--- src/rtl/divide_sched_f32_pkg.sv ---
// Shared encodings and fp32 constants for the divide scheduler and its arbiter.
package divide_sched_f32_pkg;

    typedef enum logic [1:0] {
        IDLE  = 2'd0,
        ISSUE = 2'd1,
        WAIT  = 2'd2,
        RESP  = 2'd3
    } state_t;

    typedef enum logic [1:0] {
        ERR_OK      = 2'b00,
        ERR_DIV0    = 2'b01,
        ERR_TIMEOUT = 2'b10
    } err_t;

    localparam logic [31:0] FP32_QNAN    = 32'h7FC0_0000;
    localparam logic [7:0]  FP32_INF_EXP = 8'hFF;

    // Signed infinity returned for x/0, sign is the xor of the operand signs.
    function automatic logic [31:0] fp32_signed_inf(input logic sign);
        return {sign, FP32_INF_EXP, 23'd0};
    endfunction

    function automatic logic fp32_is_zero(input logic [31:0] x);
        return (x[30:0] == 31'd0);
    endfunction

endpackage

--- src/rtl/divide_sched_f32_rr_arbiter.sv ---
// Round-robin picker: first requester after ptr (with wrap) wins.
module rr_arbiter #(
    parameter  int NREQ = 4,
    localparam int IDW  = (NREQ > 1) ? $clog2(NREQ) : 1
) (
    input  logic [NREQ-1:0] req,
    input  logic [IDW-1:0]  ptr,
    output logic [NREQ-1:0] gnt,
    output logic [IDW-1:0]  gnt_idx
);

    logic           found;
    logic [IDW-1:0] idx;

    always_comb begin
        // NOTE: every output and temporary gets a default before the loop so no latch is inferred.
        gnt     = '0;
        gnt_idx = '0;
        found   = 1'b0;
        idx     = '0;
        for (int k = 1; k <= NREQ; k++) begin
            idx = IDW'((int'(ptr) + k) % NREQ);
            if (!found && req[idx]) begin
                found    = 1'b1;
                gnt[idx] = 1'b1;
                gnt_idx  = idx;
            end
        end
    end

endmodule

--- src/rtl/divide_sched_f32.sv ---
// Shares one fp32 divide unit among NREQ requesters, one transaction in flight,
// with divide-by-zero bypass and a completion timeout.
module divide_sched_f32
    import divide_sched_f32_pkg::*;
#(
    parameter  int NREQ    = 4,
    parameter  int TIMEOUT = 32,
    localparam int IDW     = (NREQ > 1) ? $clog2(NREQ) : 1
) (
    input  logic              clk,
    input  logic              rst,
    input  logic [NREQ-1:0]   req_valid,
    input  logic [NREQ*32-1:0] req_num,
    input  logic [NREQ*32-1:0] req_den,
    output logic [NREQ-1:0]   req_ready,
    output logic              rsp_valid,
    output logic [IDW-1:0]    rsp_id,
    output logic [31:0]       rsp_quo,
    output logic [1:0]        rsp_err,
    input  logic              rsp_ready,
    output logic              du_start,
    output logic [31:0]       du_num,
    output logic [31:0]       du_den,
    input  logic              du_done,
    input  logic [31:0]       du_quo,
    output logic              busy
);

    localparam int CNTW = $clog2(TIMEOUT) + 1;

    state_t          state;
    logic [IDW-1:0]  ptr;
    logic [IDW-1:0]  id_q;
    logic [31:0]     num_q;
    logic [31:0]     den_q;
    logic [31:0]     quo_q;
    err_t            err_q;
    logic [CNTW-1:0] wait_cnt;
    logic [CNTW-1:0] cnt_next;

    logic [NREQ-1:0] gnt;
    logic [IDW-1:0]  gnt_idx;
    logic [31:0]     num_sel;
    logic [31:0]     den_sel;
    logic            in_du;

    rr_arbiter #(.NREQ(NREQ)) u_arb (
        .req     (req_valid),
        .ptr     (ptr),
        .gnt     (gnt),
        .gnt_idx (gnt_idx)
    );

    assign num_sel  = req_num[32*gnt_idx +: 32];
    assign den_sel  = req_den[32*gnt_idx +: 32];
    assign cnt_next = wait_cnt + 1'b1;

    always_ff @(posedge clk or negedge rst) begin
        // NOTE: sequential state uses non-blocking assignments only, so every branch sees pre-edge values.
        if (!rst) begin
            state    <= IDLE;
            ptr      <= IDW'(NREQ - 1);
            id_q     <= '0;
            num_q    <= '0;
            den_q    <= '0;
            quo_q    <= '0;
            err_q    <= ERR_OK;
            wait_cnt <= '0;
        end else begin
            case (state)
                IDLE: begin
                    if (|req_valid) begin
                        ptr   <= gnt_idx;
                        id_q  <= gnt_idx;
                        num_q <= num_sel;
                        den_q <= den_sel;
                        if (fp32_is_zero(den_sel)) begin
                            quo_q <= fp32_signed_inf(num_sel[31] ^ den_sel[31]);
                            err_q <= ERR_DIV0;
                            state <= RESP;
                        end else begin
                            state <= ISSUE;
                        end
                    end
                end
                ISSUE: begin
                    wait_cnt <= '0;
                    state    <= WAIT;
                end
                WAIT: begin
                    // A done arriving on the timeout cycle still delivers the real quotient.
                    if (du_done) begin
                        quo_q <= du_quo;
                        err_q <= ERR_OK;
                        state <= RESP;
                    end else if (cnt_next == CNTW'(TIMEOUT - 1)) begin
                        quo_q <= FP32_QNAN;
                        err_q <= ERR_TIMEOUT;
                        state <= RESP;
                    end else begin
                        wait_cnt <= cnt_next;
                    end
                end
                RESP: begin
                    if (rsp_ready) state <= IDLE;
                end
                default: state <= IDLE;
            endcase
        end
    end

    // Accept pulse is combinational with the grant; rst gating keeps it quiet during reset.
    assign req_ready = (rst && state == IDLE) ? gnt : '0;

    assign in_du    = (state == ISSUE) || (state == WAIT);
    assign du_start = (state == ISSUE);
    assign du_num   = in_du ? num_q : '0;
    assign du_den   = in_du ? den_q : '0;

    assign rsp_valid = (state == RESP);
    assign rsp_id    = rsp_valid ? id_q  : '0;
    assign rsp_quo   = rsp_valid ? quo_q : '0;
    assign rsp_err   = rsp_valid ? err_q : ERR_OK;

    assign busy = (state != IDLE);

endmodule

--- config.mk ---
export PLATFORM = asap7
export DESIGN_NAME = divide_sched_f32
export DESIGN_NICKNAME = d
export VERILOG_FILES = /design/src/rtl/divide_sched_f32_pkg.sv /design/src/rtl/divide_sched_f32_rr_arbiter.sv /design/src/rtl/divide_sched_f32.sv
export SDC_FILE = /design/constraint.sdc
export NUM_CORES = 1
export LEC_CHECK = 0
export ABC_AREA = 1
export BUFFER_PORTS_ARGS = -buffer_cell BUFx4_ASAP7_75t_R
export CAP_MARGIN = 20
export CORE_MARGIN = 0.75
export CORE_UTILIZATION = 35
export CORNER = TC
export CTS_BUF_LIST = BUFx4_ASAP7_75t_R
export DETAILED_ROUTE_END_ITERATION = 10
export GPL_TIMING_DRIVEN = 0
export PLACE_DENSITY = 0.63
export SYNTH_ARGS = -nofsm -noshare
export SYNTH_HDL_FRONTEND = slang
export SYNTH_SLANG_ARGS = --single-unit
--- constraint.sdc ---
# times in ps, capacitances in fF
create_clock -name clk -period 1540 [get_ports clk]
set_input_delay 231 -clock clk [delete_from_list [all_inputs] [get_ports clk]]
set_output_delay 231 -clock clk [all_outputs]
set_load 5 [all_outputs]
Word level (Yosys, flattened, before mapping)

Cells that the tools add are included.

Magnitude comparators: 8
Muxes and demuxes: 52
Reduce and logical (&&, ||, !) cells: 22
Equality and inequality tests: 10
Shifts and indexed selects: 2
Add/subtract/negate cells: 5
Bitwise operators: 4

Operators with widths:

| cell                                                 | count |
|---|---|
| variable part select 128 x 8 -> 32 bit               | 2 |
| two-way mux 32 bit                                   | 7 |
| case mux 32 bit (2 select lines)                     | 1 |
| logical NOT 31 bit                                   | 1 |
| two-way mux 2 bit                                    | 15 |
| two-way mux 4 bit                                    | 5 |
| < comparator 2 x 3 -> 1 bit (second input constant)  | 4 |
| two-way mux 6 bit                                    | 2 |
| OR 4 bit                                             | 3 |
| case mux 6 bit (2 select lines)                      | 1 |
| two-way mux 1 bit                                    | 11 |
| binary-select mux 1 bit (select 2 bit)               | 4 |
| demux 1 bit (select 2 bit)                           | 4 |
| >= comparator 2 x 1 -> 1 bit (second input constant) | 4 |
| logical AND 1 bit                                    | 8 |
| != test 2 bit (second input constant)                | 4 |
| case mux 2 bit (4 select lines)                      | 1 |
| adder 6 x 1 -> 6 bit (second input constant)         | 1 |
| == test 6 x 5 -> 1 bit (second input constant)       | 1 |
| AND reduction 3 bit                                  | 2 |
| nonzero test 2 bit                                   | 3 |
| adder 2 x 1 -> 2 bit (second input constant)         | 2 |
| adder 2 bit (second input constant)                  | 2 |
| == test 2 bit (second input constant)                | 2 |
| 11 further kinds                                     | 13 |

Word-level logic and storage cells: 111
Output and inout port bits: 107
Register bits after elaboration: 110
Input port bits: 296

Logic depth before layout (Yosys ltp)

Gate-level depths: netlist (run 1).

Depth in word-level cells: 18
Depth in mapped cells: 23
Gate-level depth less buffers: 18

Modules after synthesis

A second synthesis (run 1) with hierarchy kept.

Cells, all modules: 1292
Area total of the unflattened synthesis: 150.553 sq um

By module, submodules not included:

| module           | cells each | times used | sequential area each (sq um) | area each (sq um) |
|---|---|---|---|---|
| divide_sched_f32 | 1214       | 1          | 41.699                       | 142.257 |
| rr_arbiter       | 78         | 1          | 0.000                        | 8.296 |

Least setup slack after synthesis (run 1)

OpenSTA, ideal clock, no wires.

Kind: input to output
From: input port req_valid[2]
To: output port req_ready[0]
Cell stages on the path: 9
Setup slack: 833.4 ps
Data arrival time: 475.6 ps
Buffers on the path: 1
Required time: 1309.0 ps
Cells stage by stage: INVx1 > NOR2x1 > OAI21x1 > NAND2x2 > NOR2x2 > NAND2x2 > BUFx2 > OR3x1 > AOI21x1

Word-level cells in the longest chain between the ends: 13
Elaborated cells between the ends (all ways): 25
Classes of those cells: mux (16); bitwise (3); reduce/logical (6)

Ends and longest elaborated chain:

| element                                 | line                              | source |
|---|---|---|
| from (decl)                             | divide_sched_f32.sv:12            | `input logic [NREQ-1:0] req_valid,` |
| binary-select mux 1 bit (select 2 bit)  | divide_sched_f32_rr_arbiter.sv:23 | `if (!found && req[idx]) begin` |
| two-way mux 1 bit (implied by the code) | divide_sched_f32_rr_arbiter.sv:23 |  |
| two-way mux 1 bit                       | divide_sched_f32_rr_arbiter.sv:23 |  |
| logical NOT 1 bit                       | divide_sched_f32_rr_arbiter.sv:23 |  |
| logical AND 1 bit                       | divide_sched_f32_rr_arbiter.sv:23 |  |
| two-way mux 1 bit                       | divide_sched_f32_rr_arbiter.sv:23 |  |
| logical NOT 1 bit                       | divide_sched_f32_rr_arbiter.sv:23 |  |
| logical AND 1 bit                       | divide_sched_f32_rr_arbiter.sv:23 |  |
| two-way mux 1 bit                       | divide_sched_f32_rr_arbiter.sv:23 |  |
| logical NOT 1 bit                       | divide_sched_f32_rr_arbiter.sv:23 |  |
| logical AND 1 bit                       | divide_sched_f32_rr_arbiter.sv:23 |  |
| two-way mux 4 bit *                     | divide_sched_f32_rr_arbiter.sv:23 |  |
| two-way mux 4 bit *                     | divide_sched_f32.sv:113           | `assign req_ready = (rst && state == IDLE) ? gnt : '0;` |
| to (decl)                               | divide_sched_f32.sv:15            | `output logic [NREQ-1:0] req_ready,` |

Every way passes the cells marked *; elsewhere a longest branch is shown, timed or not. The select of a mux whose other input is x is not followed.

Worst setup path in the final report (run 1)

From: input port req_valid[2]
To: output port req_ready[2]

Same word-level chain as after synthesis.

==> results of run 1 <==
==> per-layer routing <==
layer / track usage (%) / up-vias / part of all wire, %
M6: 0.0694 / 0 / 0.039
M1: - / 5582 / -
M5: 3.65 / 6 / 5.1
M2: 27.6 / 7586 / 39
M4: 3.01 / 236 / 11
M3: 21.6 / 928 / 45
M7: 0 / - / 0
==> cells by family after synthesis <==
group	synth area share, %
flops	25.1
simple gates	28.9
compound gates	33.2
other cells	0.0263
buf+inv	12.4
xor+xnor	0.386
==> critical path, delay by kind of cell <==
family                 cells  cell delay, ps
AND/OR/NAND/NOR            5             142
AO/OA/AOI/OAI              2              49
buffers and inverters      4             121
==> stage by stage <==
stage | cells | instance area [sq um] | setup WS (ps) | hold slack (ps)
after floorplan | 1563 | 171 | 833 | 54.8
after global placement | 2125 | 216 | 760 | 56.0
after detailed placement | 2125 | 216 | 758 | 56.5
after CTS | 2141 | 218 | 759 | 55.0
after global routing | 2143 | 219 | 749 | 56.2
final | 2143 | 219 | 760 | 54.6
==> worst min path at each step <==
stage	to	from	cells past startpoint
after floorplan	err_q[1]	err_q[1]	1
after CTS	quo_q[10]	quo_q[10]	1
after global routing	quo_q[16]	quo_q[16]	1
after detailed placement	quo_q[10]	quo_q[10]	1
after global placement	quo_q[16]	quo_q[16]	1
final	quo_q[20]	quo_q[20]	1
==> final cells by class <==
cell class	instances	area share, %
buffer	110	4.16
clock buffer	10	0.466
clock inverter	6	0.213
inverter	260	5.22
multi-input combinational	973	47.4
sequential	110	19.1
tap	160	2.13
tie	110	2.20
timing repair buffer	404	19.1
==> registers in the layout, summed over array words and instances (netlist names) <==
signal / cells
quo_q: 32
err_q: 2
num_q: 32
den_q: 32
id_q: 2
state: 2
wait_cnt: 6
ptr: 2
==> placed cells by master, fill, tap and decap left out, types with 2 or more instances in the layout <==
cell type / n
NOR2x1: 189
NAND3x1: 57
OA21x2: 163
AND4x1: 2
NOR3x1: 34
BUFx2: 77
AOI22x1: 2
BUFx3: 20
AOI21x1: 140
AND2x2: 52
XOR2x2: 3
NOR2x2: 2
BUFx6f: 8
AO32x1: 3
BUFx4f: 2
NAND2x1: 107
AO21x1: 68
OR3x1: 3
BUFx24: 2
INVx3: 2
BUFx5: 2
INVx2: 4
OAI21x1: 104
AND3x1: 17
AOI211x1: 16
NAND2x2: 3
BUFx4: 413
TIEHIx1: 110
INVx1: 258
DFFASRHQNx1: 110
==> metrics, run 1 <==
Slew HR=62.3%; Cells after Synth=1454; Post-Route WL=5150 microns; # IOs=403; hold buffers post-CTS=0; via count=14.3k; CTS H-tree lvls=3; GP Congestion=0.598; Synth Warn #=1; Hold/Removal Path Class=register to register; flops & latches, synth=110; Reg clk slew, reported paths=30 ps; R2R Setup Slk=923 ps; Die Width=23.3 microns; kind of critical path=input pin to primary output; FF-to-FF path depth=21; antenna fix cells=0; wire length on M3=2320 microns; share of cells above drive strength 1=38.2%; Critical Path AT=549 ps; die area=542 sq um; cell taking the most area after synthesis=DFFASRHQNx1; FFs w/ async S/R, synth=100%; total track usage=11.4%; Sink Count=110; crit path from=req_valid[2]; Final ANT Viol Nets=0; Iteration-0 DRC Markers=194; multi-input logic area=104 sq um; top fanout value on the critical path=10; ys flop type=DFFASRHQNx1; Finish-stage setup viols=0; Worst setup SP type=input pin; CP peak stage delay=49 ps; root buf cell=BUFx4; Critical Path End=req_ready[2]; unrepaired setup endpoints after global routing=no; total global routing overflow=0; post-layout min period=780 ps; Yosys top cell area share=25.1%; Cell Chain, Critical Path=BUFx4 > INVx1 > NOR2x1 > OAI21x1 > NAND2x2 > NOR2x2 > NAND2x2 > BUFx2 > OR3x1 > AOI21x1 > BUFx4; most frequent cell after synthesis=INVx1; DP HPWL=4320 microns; Max Root-Sink Buffers=2; critical path required time=1309 ps; Syn Std Cell Area=166 sq um; Tcrit/Tclk final=50.6%; largest net degree at the start of global routing=113; Num CTS Buffers=9; max frequency=1.28 GHz; largest cells by area after synthesis=DFFASRHQNx1 (25%), OA21x2 (10%), NOR2x1 (10%); CTS tree=done; Die Y-Extent=23.3 microns; Final Max Slew Viols=0; FF-to-FF End=quo_q[15]; # port buffers=402; wire length on M2=1990 microns; register area share after synthesis=25.1%; Slew @ Worst Pin=121 ps; number of global-route vias before repair=13.6k; # resized after CTS=0; postcts setup bufs=0; Yosys cell types=37; WL/cell=2.40 microns; highest-delay cell along the critical path=BUFx2; Final #Nets=2274; top post-synthesis cells by count=INVx1 (258), NOR2x1 (189), OA21x2 (163), AOI21x1 (140), DFFASRHQNx1 (110); cell row count=80; clock skew=5.56 ps; Layout fillers=2617; DRT Pass-1 Iters=4; final core utilization=46.6%; first-pass GRT wire length=7660 microns; status=finished clean; syn_area_per_cell=0.114 sq um; DR vias/cell=6.69; core footprint=470 sq um; endpoint type of the worst setup path=primary output; Final Hold Fails=0; M4 routed WL=574 microns; Reg-to-Reg Start=ptr[1]; DR DRC count=0; area occupied by registers=41.7 sq um; initial core utilization=35.3%; total negative slack=0 ps; Area Overhead vs Synth=31.8%; worst skew pair latency=72 ps; maxcap violations=0
Power of run 1 is not shown: default switching activity piles up to over one toggle a cycle in this logic, so the estimate is an artifact.
==> inputs of run 2 (changes only) <==
PLACE_DENSITY = 0.65   (was 0.63)
clock period = 695 ps   (was 1540 ps; I/O delays follow)
==> metrics, run 2 (synthesized netlist as in run 1, its figures left out) <==
status=finished clean; DR vias/cell=6.82 (+1.9%); Critical Path AT=668 ps (+120 ps); final core utilization=46.5% (about the same); commonest non-fill, non-tap cell in the layout=BUFx4; crit-path most repeated cell=AOI21x1; Tcrit/Tclk final=88.8%; wire length on M3=2330 microns (+0.56%); Slew HR=65.3% (+3.0 points); antenna fix cells=0 (unchanged); endpoint type of the worst setup path=register; CTS tree=done; largest net degree at the start of global routing=113 (unchanged); core footprint=470 sq um (unchanged); DR DRC count=0 (unchanged); critical path required time=746 ps (-563 ps); unrepaired setup endpoints after global routing=no; DP HPWL=4350 microns (+0.56%); Final Hold Fails=0 (unchanged); WL/cell=2.41 microns (+0.23%); Post-Route WL=5160 microns (+0.23%); Num CTS Buffers=9 (unchanged); total global routing overflow=0 (unchanged); worst skew pair latency=72 ps (about the same); Final #Nets=2274 (unchanged); clock skew=6.82 ps (+1.25 ps); via count=14.6k (+1.9%); postcts setup bufs=0 (unchanged); CP peak stage delay=71 ps (+22 ps); GR Util M4=3.54% (+0.53 points); Die Width=23.3 microns (unchanged); # resized after CTS=0 (unchanged); post-layout min period=617 ps; Area Overhead vs Synth=31.8% (about the same); Cell Chain, Critical Path=BUFx3 > INVx1 > OAI21x1 > NAND2x1 > NOR2x2 > AOI21x1 > BUFx3 > INVx3 > BUFx6f > BUFx4f > AOI21x1 > INVx1 > AOI21x1 > NOR2x1 > NAND2x1 > NOR2x1 > NAND2x1 > NOR2x1 > AOI21x1 > NOR2x2 > BUFx6f > OAI21x1; Worst setup SP type=register; max frequency=1.62 GHz; total negative slack=0 ps (unchanged); kind of critical path=register to register; wire length on M2=1950 microns (-2.1%); DRT Pass-1 Iters=3 (-1); Finish-stage setup viols=0 (unchanged); share of cells above drive strength 1=38.2% (unchanged); Iteration-0 DRC Markers=232 (+20%); M2 Use GR=26.8% (-0.79 points); GP Congestion=0.603 (+0.72%); number of global-route vias before repair=13.4k (-1.3%); Final Max Slew Viols=0 (unchanged); M4 routed WL=613 microns (+6.8%); maxcap violations=0 (unchanged); top fanout value on the critical path=10 (unchanged); root buf cell=BUFx4; hold buffers post-CTS=0 (unchanged); Max Root-Sink Buffers=2 (unchanged); CTS H-tree lvls=3 (unchanged); Hold WS=26.3 ps (-28.3 ps); most frequent cells in the layout=BUFx4 (412), INVx1 (258), NOR2x1 (189); first-pass GRT wire length=7600 microns (-0.77%); initial core utilization=35.3% (unchanged); Slew @ Worst Pin=111 ps (-9.60 ps); Reg clk slew, reported paths=32 ps (+2 ps); Largest regs=den_q: 32 flops, num_q: 32 flops, quo_q: 32 flops; Die Y-Extent=23.3 microns (unchanged); cell row count=80 (unchanged); total track usage=11.3% (-0.057 points); # port buffers=402 (unchanged); Hold/Removal Path Class=input pin to asynchronous set/reset pin; global route hottest layer=M2; Final ANT Viol Nets=0 (unchanged); die area=542 sq um (unchanged); # IOs=403 (unchanged); highest-delay cell along the critical path=DFFASRHQNx1; GRT M3 Usage=21.6% (+0.028 points); Sink Count=110 (unchanged)
-- run 2: cell count changes in the layout (fill, tap and decap cells not counted) --
cell,before,now
INVx2,4,5
INVx5,1,0
BUFx4,413,412
INVx4,0,1
-- run 2: through the flow --
stage               instance area (sq um)  worst slack [ps]  instances
CTS                                   218              84.0       2141
floorplan                             171               140       1563
global placement                      216              44.2       2125
finish                                219              77.7       2143
detailed placement                    216              41.7       2125
global route                          219              54.3       2143
-- run 2: final cells by class --
class                      count  area [sq um]
buffer                       110          9.10
clock buffer                   9         0.919
clock inverter                 7         0.510
fill                        2605           251
inverter                     260          11.4
multi-input combinational    973           104
sequential                   110          41.7
tap                          160          4.67
tie                          110          4.81
timing repair buffer         404          41.9
-- run 2: routing by layer --
layer | part of all wire [%] | vias up
M7 | 0 | -
M6 | 0 | 0
M5 | 5.2 | 0
M4 | 12 | 242
M3 | 45 | 957
M2 | 38 | 7836
M1 | - | 5582
-- run 2: critical path, delay by kind of cell, from the launching register on --
kind                   cells  cell delay (ps)
AOI/OAI and AO/OA          6              124
buffers and inverters      8              218
DFF                        1               71
and+or+nand+nor            8              169
-- run 2: path summary, 6_finish.rpt --
path / start / endpoint / slack, ps / cells past startpoint
setup / recovery: ptr[1] / quo_q[11] / 78 / 22
hold / removal: rst / num_q[22] / 26 / 1
setup reg to reg: ptr[1] / quo_q[11] / 78 / 22
hold reg to reg: quo_q[3] / quo_q[3] / 55 / 1
max in group asynchronous: rst / den_q[20] / 539 / 3
min in group clk: quo_q[3] / quo_q[3] / 55 / 1
Power of run 2 is left out for the same reason.
==> inputs of run 3 (changes only) <==
RECOVER_POWER = 25   (was default)
==> metrics, run 3 (synthesized netlist as in run 1, its figures left out) <==
post-layout min period=619 ps (+1.31 ps); Layout fillers=2610 (+0.19%); Max Root-Sink Buffers=2 (unchanged); Slew HR=20.2% (-45 points); Hold WS=23.4 ps (-2.88 ps); DRT Pass-1 Iters=4 (+1); Reg-to-Reg Start=ptr[1]; largest net degree at the start of global routing=113 (unchanged); Final Hold Fails=0 (unchanged); Hold/Removal Path Class=input pin to asynchronous set/reset pin; Reg clk slew, reported paths=32 ps (about the same); number of global-route vias before repair=13.4k (unchanged); maxcap violations=0 (unchanged); total negative slack=0 ps (unchanged); WL/cell=2.41 microns (about the same); Sink Count=110 (unchanged); DR DRC count=0 (unchanged); GP Congestion=0.603 (unchanged); Die Y-Extent=23.3 microns (unchanged); Tcrit/Tclk final=89.0% (+0.19 points); core footprint=470 sq um (unchanged); Critical Path AT=670 ps (about the same); total global routing overflow=0 (unchanged); Num CTS Buffers=9 (unchanged); hold buffers post-CTS=0 (unchanged); critical path required time=746 ps (about the same); initial core utilization=35.3% (unchanged); clock skew=6.32 ps (-0.491 ps); worst skew pair latency=71 ps (about the same); first-pass GRT wire length=7600 microns (unchanged); antenna fix cells=0 (unchanged); Die Width=23.3 microns (unchanged); root buf cell=BUFx4; share of cells above drive strength 1=38.2% (unchanged); CTS H-tree lvls=3 (unchanged); Final #Nets=2274 (unchanged); final core utilization=46.4% (-0.16 points); endpoint type of the worst setup path=register; FF-to-FF End=quo_q[11]; DP HPWL=4350 microns (unchanged); Post-Route WL=5160 microns (about the same); kind of critical path=register to register; Largest regs=den_q: 32 flops, num_q: 32 flops, quo_q: 32 flops; Iteration-0 DRC Markers=217 (-6.5%); Final Max Slew Viols=0 (unchanged); Worst setup SP type=register; # port buffers=402 (unchanged); most frequent cells in the layout=BUFx4 (411), INVx1 (258), NOR2x1 (189); status=finished clean; Slew @ Worst Pin=255 ps (+144 ps); total track usage=11.3% (unchanged); multi-input logic area=104 sq um (unchanged); commonest non-fill, non-tap cell in the layout=BUFx4; # IOs=403 (unchanged); die area=542 sq um (unchanged); DR vias/cell=6.83 (+0.14%); # resized after CTS=0 (unchanged); R2R Setup Slk=76 ps (about the same); Final ANT Viol Nets=0 (unchanged); Area Overhead vs Synth=31.3%; CTS tree=done; area occupied by registers=41.7 sq um (unchanged); max frequency=1.62 GHz (-0.21%); via count=14.6k (+0.14%); postcts setup bufs=0 (unchanged); top fanout value on the critical path=10 (unchanged); cell row count=80 (unchanged); unrepaired setup endpoints after global routing=no; Finish-stage setup viols=0 (unchanged); FF-to-FF path depth=22 (unchanged)
## run 3: cell count changes in the layout (fill, tap and decap cells not counted)
cell    change
BUFx4       -1
BUFx2       +3
BUFx24      -2
## run 3: metrics by stage
stage	instance area (sq um)	cells	setup slack [ps]
after detailed placement	216	2125	41.7
after global placement	216	2125	44.2
final	218	2143	76.4
after CTS	218	2141	84.0
after floorplan	171	1563	140
after global routing	218	2143	54.3
## run 3: cell type report
type                    count  share of cell area (%)
well taps                 160                    2.14
tie cells                 110                    2.21
clock buffers               9                   0.421
flip-flops and latches    110                    19.1
multi-input cells         973                    47.6
inverters                 260                    5.24
clock inverters             7                   0.234
plain buffers             110                    4.17
repair buffers            404                    18.9
## run 3: worst max path at each step
stage	startpoint	endpoint	slack (ps)	cells after the start
after floorplan	req_valid[2]	err_q[1]	140	21
after global placement	req_valid[2]	quo_q[11]	44	22
after detailed placement	req_valid[2]	quo_q[11]	42	22
after CTS	ptr[1]	quo_q[11]	84	22
after global routing	ptr[1]	quo_q[16]	54	21
final	ptr[1]	quo_q[11]	76	22
## run 3: critical path, stage by stage (launching register included)
cell and delay, ps:
DFFASRHQNx1 71, BUFx3 35, INVx1 37, OAI21x1 25
NAND2x1 30, NOR2x2 29, AOI21x1 17, BUFx3 30
INVx3 15, BUFx6f 25, BUFx4f 30, AOI21x1 20
INVx1 12, AOI21x1 15, NOR2x1 18, NAND2x1 15
NOR2x1 13, NAND2x1 16, NOR2x1 21, AOI21x1 33
NOR2x2 31, BUFx6f 31, OAI21x1 15
## run 3: routing by layer
metal / routed length (microns) / share of wire, % / track usage [%] / vias up
M1: - / - / - / 5582
M2: 1950 / 38 / 26.8 / 7814
M3: 2330 / 45 / 21.6 / 998
M4: 607 / 12 / 3.54 / 244
M5: 267 / 5.2 / 3.68 / 0
M6: 0 / 0 / 0 / 0
M7: 0 / 0 / 0 / -
Power of run 3 is left out for the same reason.
